### config.mk
export PLATFORM = asap7
export DESIGN_NAME = id_branch_seg
export DESIGN_NICKNAME = d
export VERILOG_FILES = /design/src/rtl/id_branch_seg.sv
export SDC_FILE = /design/constraint.sdc
export NUM_CORES = 1
export LEC_CHECK = 0
export CORE_MARGIN = 1
export CORE_UTILIZATION = 45
export CORNER = WC
export DETAILED_ROUTE_END_ITERATION = 8
export DONT_BUFFER_PORTS = 1
export PLACE_DENSITY = 0.67
export SLEW_MARGIN = 30
export SYNTH_ARGS = -nofsm -noshare
export SYNTH_HDL_FRONTEND = slang
export SYNTH_SLANG_ARGS = --single-unit
### constraint.sdc
# times in ps, capacitances in fF
create_clock -name clk -period 1040 [get_ports clk]
set_input_delay 52 -clock clk [delete_from_list [all_inputs] [get_ports clk]]
set_output_delay 52 -clock clk [all_outputs]
set_load 2 [all_outputs]
### src/rtl/id_branch_seg.sv
// ID-stage branch/jump resolver: latches fetched instructions, resolves J/JAL/JR/BEQ/BNE,
// issues a one-cycle redirect to fetch and squashes the wrong-path slots that follow it.
module id_branch_seg #(
   parameter int unsigned FLUSH_SLOTS = 2,
   parameter logic [31:0] NOP_IR      = 32'h00000000
) (
   input  logic        clk,
   input  logic        rst,
   input  logic [31:0] NPC,
   input  logic [31:0] IR,
   input  logic        stall,
   input  logic [31:0] rsData,
   input  logic [31:0] rtData,
   output logic [4:0]  rsAddr,
   output logic [4:0]  rtAddr,
   output logic [31:0] ID_NPC,
   output logic [31:0] ID_IR,
   output logic        ID_valid,
   output logic        cond,
   output logic [31:0] condNPC,
   output logic        linkWe,
   output logic [31:0] linkData
);

   // state  | meaning
   // RUN    | normal decode; a valid taken branch in ID redirects fetch
   // SQUASH | replacing the next cnt fetched slots with NOP_IR, no redirects
   typedef enum logic {RUN, SQUASH} state_t;

   localparam logic [2:0] FLUSH_CNT = 3'(FLUSH_SLOTS);

   state_t      state, state_nxt;
   logic [2:0]  cnt, cnt_nxt;
   logic        redirect;
   logic [5:0]  op, funct;
   logic        is_j, is_jal, is_beq, is_bne, is_jr, taken;
   logic [31:0] br_off, target;

   assign rsAddr = ID_IR[25:21];
   assign rtAddr = ID_IR[20:16];
   assign op     = ID_IR[31:26];
   assign funct  = ID_IR[5:0];

   assign is_j   = (op == 6'h02);
   assign is_jal = (op == 6'h03);
   assign is_beq = (op == 6'h04);
   assign is_bne = (op == 6'h05);
   assign is_jr  = (op == 6'h00) && (funct == 6'h08);

   assign taken = is_j || is_jal || is_jr ||
                  (is_beq && (rsData == rtData)) ||
                  (is_bne && (rsData != rtData));

   assign br_off = {{14{ID_IR[15]}}, ID_IR[15:0], 2'b00};

   always_comb begin
      target = ID_NPC + br_off;
      if (is_j || is_jal)
         target = {ID_NPC[31:28], ID_IR[25:0], 2'b00};
      else if (is_jr)
         target = rsData;
   end

   always_comb begin
      state_nxt = state;
      cnt_nxt   = cnt;
      redirect  = 1'b0;
      if (!stall) begin
         case (state)
            RUN: begin
               if (ID_valid && taken) begin
                  state_nxt = SQUASH;
                  cnt_nxt   = FLUSH_CNT;
                  redirect  = 1'b1;
               end
            end
            SQUASH: begin
               cnt_nxt = cnt - 3'd1;
               if (cnt == 3'd1)
                  state_nxt = RUN;
            end
            default: state_nxt = RUN;
         endcase
      end
   end

   always_ff @(posedge clk or posedge rst) begin
      if (rst) begin
         state    <= RUN;
         cnt      <= 3'd0;
         ID_NPC   <= 32'h0;
         ID_IR    <= NOP_IR;
         ID_valid <= 1'b0;
         cond     <= 1'b0;
         condNPC  <= 32'h0;
         linkWe   <= 1'b0;
         linkData <= 32'h0;
      end else begin
         state  <= state_nxt;
         cnt    <= cnt_nxt;
         cond   <= redirect;
         linkWe <= redirect && is_jal;
         if (redirect)
            condNPC <= target;
         if (redirect && is_jal)
            linkData <= ID_NPC + 32'd4;
         if (!stall) begin
            ID_NPC <= NPC;
            // the slot latched on the redirect edge itself is kept; squashing starts next edge
            if (state == SQUASH) begin
               ID_IR    <= NOP_IR;
               ID_valid <= 1'b0;
            end else begin
               ID_IR    <= IR;
               ID_valid <= 1'b1;
            end
         end
      end
   end

endmodule

==> run summary, run 1 <==
The largest net degree at the start of global routing is 67. The required time of the critical path came out at 1153 ps. Ranked by total cell area, the synthesized netlist is headed by DFFASRHQNx1, XNOR2x2, AO21x1, INVx1, AND2x2.

The fmax came out at between 1 and 1.5 GHz. The synthesized area came out at 138 sq um. The number of clock buffers added by TritonCTS is 17. The initial core utilization came out at between 40 and 50%. Leaving out fill and tap cells, the most frequent cell in the layout is BUFx2. The worst setup path is of the reg -> reg kind.

The count of yosys warnings during synthesis came out at 1. The part of the cycle the worst path needs came out at 80.1%. The largest buffer count on any clock path is 2. The number of register bits inferred by synthesis came out at 135.

The post-CTS clock slew at the launch and capture registers of the worst setup and hold paths is 23 ps. The post-synthesis instance total came out at 1045. The routability congestion estimate from global placement came out at 0.575. In this run, the number of DRC markers left after iteration 0 of detailed routing was 315. For this run, the post-layout net count is 1492. The setup TNS is 0 ps. The synthesized netlist contains 37 unique library cells.

Setup repair after global routing left no endpoint under its margin. TritonCTS built the clock tree. For this design the static power due to leakage is 1620 nW. Row generation in the floorplan step produced 64 rows. The worst hold path belongs to the class in -> async. The detailed-router iteration count before antenna repair came out at 4. From bottom edge to top edge, the die measures 19.5 um.

The library cells used most frequently in the layout, excluding fill and tap cells, are BUFx2, INVx1, DFFASRHQNx1, TIEHIx1, AO21x1. The flow ran to the end, and the final reports show no timing, DRC or antenna violations. The final-report setup violation count came out at 0.

The share of the yosys chip area belonging to registers is 37.2%. The number of maximum-capacitance constraint violations is 0. The fraction of synthesized cell area taken by the top area cell type came out at a little under two fifths. The clock reaches the later pin of the worst-skew pair after 125 ps. The total number of vias is about 11000.

The per-instance average area after synthesis is 0.132 sq um. The max-slew violation count is 0. STA classifies the critical path endpoint as a register. The largest voltage drop on the vdd net came out at 0.00112 V. From left edge to right edge, the die measures around 19 um. STA classifies the critical path startpoint as a register. The worst path needs 833 ps of the cycle, external delays included.

The most used flip-flop cell after synthesis is DFFASRHQNx1. The number of filler cells placed in the layout came out at between 1500 and 2000. The CTS sink count is 135.

The aggregate routed wire length is 3880 um. The share of cells above drive strength 1 is 41.5%. The number of global-route vias before repair came out at 10100. The number of vias per cell is 7.40. The cell taking the most area after synthesis is DFFASRHQNx1. The relative max-transition margin is approximately a third.

The worst clock skew is 8.27 ps. The number of antenna diodes in the final layout is 0. The root buffer cell is BUFx4. In this run the count of I/O pins placed on the die edge is 272. The area growth from synthesis to layout came out at 19.6%. The residual overflow from global routing is 0.

The worst hold slack across all endpoints came out at 1.56 ps. The post-synthesis async set-or-reset flop share came out at 100%. After floorplanning, the core was sized to cover 301 sq um. The number of buffers added on ports came out at 0. The number of hold violations in the final report is 0. The residual DRC count came out at 0.

The arrival time reported for the critical path endpoint is 946 ps. The half-perimeter wire length after placement came out at around 2800 um. At the pin with the least slew margin, the transition time is 215 ps. The global-route usage over all layers came out at 12.2%.

The die outline area came out at between 300 and 400 sq um. The peak fanout along the critical path came out at 7. The first global-routing pass estimated 5750 um of wire. The deepest level of the CTS H-tree came out at 4. The routed wire length per instance is 2.59 um. The number of nets still failing antenna checks after routing is 0.

The power per standard cell area is 3380 nW/um^2.
[critical path: stages (launching register included)]
cell and delay [ps]:
DFFASRHQNx1 128, OR5x1 108, OR5x1 107, OR5x1 100, OR5x1 98, OR4x1 93
OR3x1 68, NOR2x1 22, XNOR2x2 57, AO21x2 36
[flip-flops by register name (all words and copies together), names as in the netlist]
register,count
condNPC,32
cond,1
cnt,3
ID_valid,1
linkWe,1
ID_NPC,32
ID_IR,32
state,1
linkData,32
[cell families (layout without fill, tap and decap cells)]
family	Yosys count	count (layout)	synth area share (%)
adders and majority gates	8	8	0.816
and+or+nand+nor	264	264	17.6
AOI/OAI and AO/OA	293	293	23.3
DFF	135	135	37.2
buffers and inverters	245	438	9.46
other	1	135	0.0318
xor gates and xnor gates	99	99	11.5
[report_power, final]
part	internal (mW)	leakage, nW	switching [mW]
clock network	0.0639	93.1	0.0513
logic	0.128	1230	0.131
registers	0.154	302	0.0263
[final timing paths]
check	startpoint	endpoint	slack, ps	cells past startpoint
setup / recovery	ID_NPC[5]	linkData[31]	207	9
hold / removal	rst	linkData[24]	2	4
setup reg to reg	ID_NPC[5]	linkData[31]	207	9
hold reg to reg	condNPC[2]	condNPC[2]	85	1
max in group asynchronous	rst	ID_NPC[4]	903	5
min in group clk	NPC[7]	ID_NPC[7]	7	4
[routing by layer]
layer | vias to the layer above | track usage [%] | routed length, um
M7 | - | 0 | 0
M6 | 0 | 0 | 1
M5 | 2 | 3.69 | 179
M4 | 177 | 4.85 | 510
M3 | 926 | 23.5 | 1810
M2 | 5996 | 27.6 | 1370
M1 | 4005 | - | -
[cells in the mapped netlist (11+ instances only)]
master and instances:
XNOR2x2 66, OA21x2 51, AO22x1 35, OA211x2 19
OR3x1 35, OA22x2 13, INVx1 167, OR4x1 26
NOR2x1 19, OR5x1 12, AO21x1 116, BUFx2 76
AO221x1 16, DFFASRHQNx1 135, NAND2x1 24, AND4x1 11
OR2x2 30, XOR2x2 33, AND2x2 72, OAI21x1 15
AND3x1 28
[what timing repair did]
action,4_1_cts,5_1_grt
setup buffers,0,0
hold buffers,226,1
endpoints found under the hold margin,132,1
[area by class of cell]
type | instances | area (sq um) | share of cell area, %
clock inverters | 10 | 0.875 | 0.531
multi-input cells | 664 | 73.4 | 44.6
tie cells | 135 | 5.90 | 3.59
clock buffers | 21 | 3.89 | 2.36
well taps | 128 | 3.73 | 2.27
repair buffers | 240 | 18.3 | 11.1
inverters | 167 | 7.39 | 4.49
flip-flops and latches | 135 | 51.2 | 31.1
[metrics by stage]
stage	cells	total power, mW	util, %	setup WS [ps]	cell area (sq um)
after floorplan	1179	0.393	-	271	143
after global placement	1237	0.418	47.2	220	142
after detailed placement	1239	0.421	47.3	215	143
after CTS	1496	0.557	54.4	207	164
after global routing	1500	0.576	54.6	188	165
final	1500	0.557	54.6	207	165
Note: power is estimated with default switching activity, not from simulation.
==> run 2: changes to the inputs <==
PLACE_DENSITY = 0.69   (was 0.67)
clock period = 730 ps   (was 1040 ps; I/O delays follow)
==> run summary, run 2 (synthesis gave the netlist of run 1 again) <==
The run finished with clean final reports. The number of hold violations in the final report is 0. From synthesis to final layout, the design area changed by 25.9%. The clock tree from TritonCTS is built. Hold is met by 6.73 ps. STA classifies the critical path endpoint as a register. The half-perimeter wire length after placement came out at between 2000 and 3000 um. Leaving out fill and tap cells, the most frequent cell in the layout is BUFx2. The min-delay analysis places its worst path in the category in -> async. The violation count after the first detailed-route iteration is 361. The setup TNS came out at 0 ps.

The worst reg-to-reg setup slack is a little under 30 ps. The final layout net count came out at 1603. The post-CTS clock slew at the launch and capture registers of the worst setup and hold paths is about 24 ps. The root buffer cell is BUFx4. The core area came out at around 300 sq um. After detailed routing, the wire length on M2 is 1410 um. The slowest stage of the critical path is the DFFASRHQNx1 cell. The routability congestion estimate from global placement is 0.588.

The max-slew violation count came out at 0. The final core utilization came out at a little under three fifths. Setup violations remaining at the end of the flow were counted as 0. The residual DRC count is 0. After detailed routing, the average wire length per cell comes to 2.52 um. The worst setup margin came out at 29.7 ps. The critical path goes through INVx1, FAx1, MAJx2, MAJx2, OA211x2, OA211x2, OA21x2, OAI22x1, XNOR2x2, OA22x2, BUFx2, AO221x1.

Once the floorplan was initialized, standard cells occupied 45.7% of the core. Summed over all layers, the routed wires come to 4060 um. The residual overflow from global routing is 0. The peak fanout along the critical path came out at 4. STA puts the critical path data arrival time at between 800 and 900 ps. In the layout the commonest cells are BUFx2, INVx1, DFFASRHQNx1, TIEHIx1, AO21x1.

The largest net degree at the start of global routing is 69. The global-route usage over all layers is 12.5%. In this run the static leakage power is 1750 nW. The post-route netlist has 46.0% of its cells at a drive strength greater than 1. Using the TritonRoute via totals, the vias-per-cell ratio works out to 7.33. The fmax came out at 1.43 GHz. Setup repair after global routing left no endpoint under its margin. In this run the worst setup path terminates at condNPC[28]. The worst setup path is launched from a register. The number of buffers added on ports is 0. The number of cell rows came out at 64. Headroom to the max-slew limit came out at around 36%. The global-route wire length before repair came out at roughly 5900 um.

The routed length on M4 came out at between 600 and 700 um. The number of setup buffers added after CTS is 0. The number of placed cells counting well taps is 1263. The worst reg-to-reg path cell count came out at 12. The startpoint of the lowest-slack register-to-register path is ID_IR[1]. Counting every sink on the clock net gives 135. After filler insertion, the fill cell instance count of the layout stands at 1542. The worst setup path is of the reg -> reg kind. The highest layer used for signal routing is M6. Dividing total power by cell area gives a power density of 4710 nW/um^2. Wire segments on M3 add up to 1860 um in the final route. In this run the horizontal extent of the chip is ~20 um. The placed instance area is 144 sq um. The tool flagged a number of max-cap violations equal to 0.

Before CTS, the worst setup slack after placement is 39.5 ps. The number of nets still failing antenna checks after routing came out at 0. The die extent in y is 19.5 um.

The clock latency on the worst-skew pair came out at approximately 130 ps. The smallest clock period supported by the final layout is computed as 700 ps. The largest buffer count on any clock path came out at 2.

The critical path starts at ID_IR[1]. The slew at the pin closest to its max-slew limit is approximately 200 ps. The part of the cycle the worst path needs is 95.9%. The total number of vias came out at 11800.

The H-tree generated during clock tree synthesis spans 4 levels. The finished cells cover 173 sq um. The required time of the critical path came out at 844 ps.

The worst stage delay on the critical path came out at 105 ps. The detailed-router iteration count before antenna repair is 4. The filler-free cell count of the finished design is approximately 1600. The total power is 817 uW.

The worst register-to-register path ends at condNPC[28]. The number of global-route vias before repair came out at between 10000 and 15000. In this run the count of I/O pins placed on the die edge is 272. The die outline area is 380 sq um.

The antenna diode count came out at 0. The largest voltage drop on the vdd net is 0.00168 V. Buffers inserted during clock tree synthesis total 17. The worst clock skew is between 8 and 9 ps.
run 2: cell type report:
type,count,area (sq um),share of cell area [%]
clock buffers,27,4.84,2.79
clock inverters,5,0.408,0.236
inverters,167,7.39,4.26
multi-input cells,664,73.4,42.3
flip-flops and latches,135,51.2,29.5
well taps,128,3.73,2.15
tie cells,135,5.90,3.41
repair buffers,351,26.5,15.3
run 2: routing by layer:
| layer | up-vias | GRT usage, % |
|---|---|---|
| M7 | - | 0 |
| M6 | 0 | 0 |
| M5 | 2 | 4.03 |
| M4 | 194 | 5.30 |
| M3 | 1089 | 23.7 |
| M2 | 6297 | 28.5 |
| M1 | 4228 | - |
run 2: how the worst min path moves through the flow:
stage                     from     endpoint  cells after the start
floorplan                IR[7]     ID_IR[7]                      1
global placement        NPC[1]    ID_NPC[1]                      1
detailed placement      NPC[1]    ID_NPC[1]                      1
CTS                     NPC[5]    ID_NPC[5]                      3
global route        rsData[27]  condNPC[27]                      4
finish                     rst    ID_IR[29]                      5
run 2: power by group:
group / internal (mW) / switching [mW] / total, mW / leakage, nW
clock: 0.107 / 0.0690 / 0.176 / 103
sequential: 0.220 / 0.0330 / 0.253 / 302
combinational: 0.190 / 0.195 / 0.387 / 1350
total: 0.518 / 0.297 / 0.817 / 1750
run 2: timing repair:
action                                 4_1_cts  5_1_grt
setup endpoints to repair                    0        0
endpoints found under the hold margin      134       29
hold buffers                               260       53
run 2: worst max-delay path: cells and delay by family (launching register included):
kind	cells	cell delay, ps
AO/OA/AOI/OAI	6	269
adder cells (fa/ha/maj)	3	164
flip-flops	1	105
buffers and inverters	2	88
XOR/XNOR	1	61
==> run 3: changes to the inputs <==
CORE_ASPECT_RATIO = 0.5   (was not set)
==> run summary, run 3 (synthesis gave the netlist of run 1 again) <==
The flow ran to the end, and the final reports show no timing, DRC or antenna violations. The max-slew violation count is 0. CTS saw 135 sinks.

For the pin with the worst max-slew slack, the measured transition is 199 ps. Tracing the worst setup path back leads to its startpoint at ID_IR[1]. Before antenna repair, the detailed router went through 4 iterations. The die boundary width came out at 26.7 um. The congestion estimate from routability-driven global placement came to 0.597.

The routed wire length per instance is 2.77 um. The layout has 1500 filler cells. The clock latency on the worst-skew pair came out at about 120 ps. In this run the static leakage power is 1720 nW. The path class of the tightest hold or removal check is in -> reg. The final critical path time including I/O delays and setup came out at 713 ps. Headroom to the max-slew limit came out at 37.8%.

Setup repair after global routing left no endpoint under its margin. The cell depth of the worst hold path came out at 4. The die covers 384 sq um. For this block, the routed nets add up to 4160 um of wire. The worst hold slack across all endpoints is 3.16 ps. The deepest level of the CTS H-tree is 4.

The part of the cycle the worst path needs came out at 97.7%. The end of the worst hold path is ID_NPC[30]. After clock tree synthesis, the setup repair step added 0 buffers. The initialized floorplan defines 45 standard-cell rows. The worst clock skew is 9.85 ps.

Entering global routing, the biggest net connects 67 pins. The startpoint type of the worst setup path is a register. Counting the buffers created by CTS gives 17. The first global-routing pass estimated 6100 um of wire.

The required time of the critical path is 828 ps. The endpoint identified for the worst register-to-register timing path is condNPC[28]. The peak fanout along the critical path is 4. The number of maximum-capacitance constraint violations is 0. The core area is 300 sq um. The root buffer cell is BUFx8. The worst setup path is captured at a register.

The global-route usage over all layers is 13.0%. The repair_antennas step left the layout with diodes totalling 0. In the layout the commonest cells are BUFx2, INVx1, DFFASRHQNx1, TIEHIx1, AO21x1. Pin placement for this block handled 272 I/O pins.

The largest buffer count on any clock path is 2. The detail route stage leaves a number of antenna-violating nets equal to 0. The final layout net count came out at 1530.

The number of hold buffers added after cts came out at roughly 230. The number of vias per cell is 7.82. The total number of vias came out at 11700. The classification of the worst setup path is reg -> reg. Power spread over the standard cell area amounts to approximately 5200 nW/um^2. The startpoint of the lowest-slack register-to-register path is ID_IR[1]. The share of cells above drive strength 1 came out at 43.2%. From bottom edge to top edge, the die measures 14.4 um. The residual overflow from global routing came out at 0. The worst reg-to-reg path cell count came out at 12. Buffers placed on the I/O ports in this run total 0. The initial utilization of the core area, before any placement, comes to 45.9%. The setup TNS is 0 ps. TritonCTS built the clock tree.

The number of hold violations in the final report is 0. The violation count after the first detailed-route iteration is 387. The half-perimeter wire length after placement is 3020 um. After clock tree synthesis, the clock-pin slew on the worst setup and hold paths is 19 ps. The area growth from synthesis to layout is 22.7%. Setup violations remaining at the end of the flow were counted as 0.

The number of global-route vias before repair came out at about 10000. The worst reg-to-reg setup slack is 17 ps. The arrival time reported for the critical path endpoint came out at roughly 800 ps. The source of the worst hold timing path is NPC[30]. The residual DRC count is 0. The most common cell after layout, fill and taps aside is BUFx2.

The fmax is 1.40 GHz. The largest voltage drop on the vdd net came out at 0.00175 V.
-- run 3: report_power, final --
group | internal [mW] | switching (mW) | total [mW] | leakage, nW
Sequential | 0.221 | 0.0325 | 0.253 | 302
Clock | 0.157 | 0.0819 | 0.239 | 155
Combinational | 0.186 | 0.196 | 0.383 | 1270
-- run 3: final cells by class --
| class | instances | area [sq um] | share of cell area [%] |
|---|---|---|---|
| Clock buffer | 24 | 6.71 | 3.97 |
| Clock inverter | 8 | 0.656 | 0.388 |
| Inverter | 167 | 7.39 | 4.38 |
| Multi-Input combinational cell | 664 | 73.4 | 43.4 |
| Sequential cell | 135 | 51.2 | 30.3 |
| Tap cell | 90 | 2.62 | 1.55 |
| Tie cell | 135 | 5.90 | 3.50 |
| Timing Repair Buffer | 278 | 21.1 | 12.5 |
-- run 3: how the worst max path moves through the flow --
stage / end
floorplan: linkData[31]
global placement: linkData[31]
detailed placement: linkData[31]
CTS: condNPC[28]
global route: condNPC[28]
finish: condNPC[28]
-- run 3: per-stage QoR --
stage                     cells  util (%)  instance area [sq um]  worst slack, ps  power, mW
after detailed placement   1227      47.8                    143             42.7      0.602
after floorplan            1179         -                    143            -25.7      0.560
after global routing       1501      56.3                    169             1.38      0.904
after global placement     1227      47.8                    143             44.8      0.599
final                      1501      56.3                    169             16.6      0.876
after CTS                  1492      55.9                    168             20.6      0.872
-- run 3: metal layers --
metal  routed length, um  track usage [%]  up-vias
M1                     -                -     4082
M2                  1430             29.6     6291
M3                  1840             23.5     1087
M4                   605             5.81      275
M5                   294             5.20        0
M6                     0                0        0
M7                     0                0        -
-- run 3: worst max-delay path, cell delays in order (launching register included) --
cell	delay, ps
DFFASRHQNx1	104
INVx1	61
FAx1	63
MAJx2	56
MAJx2	49
OA211x2	60
OA211x2	56
OA21x2	48
OAI22x1	27
XNOR2x2	61
OA22x2	40
BUFx2	29
AO221x1	43
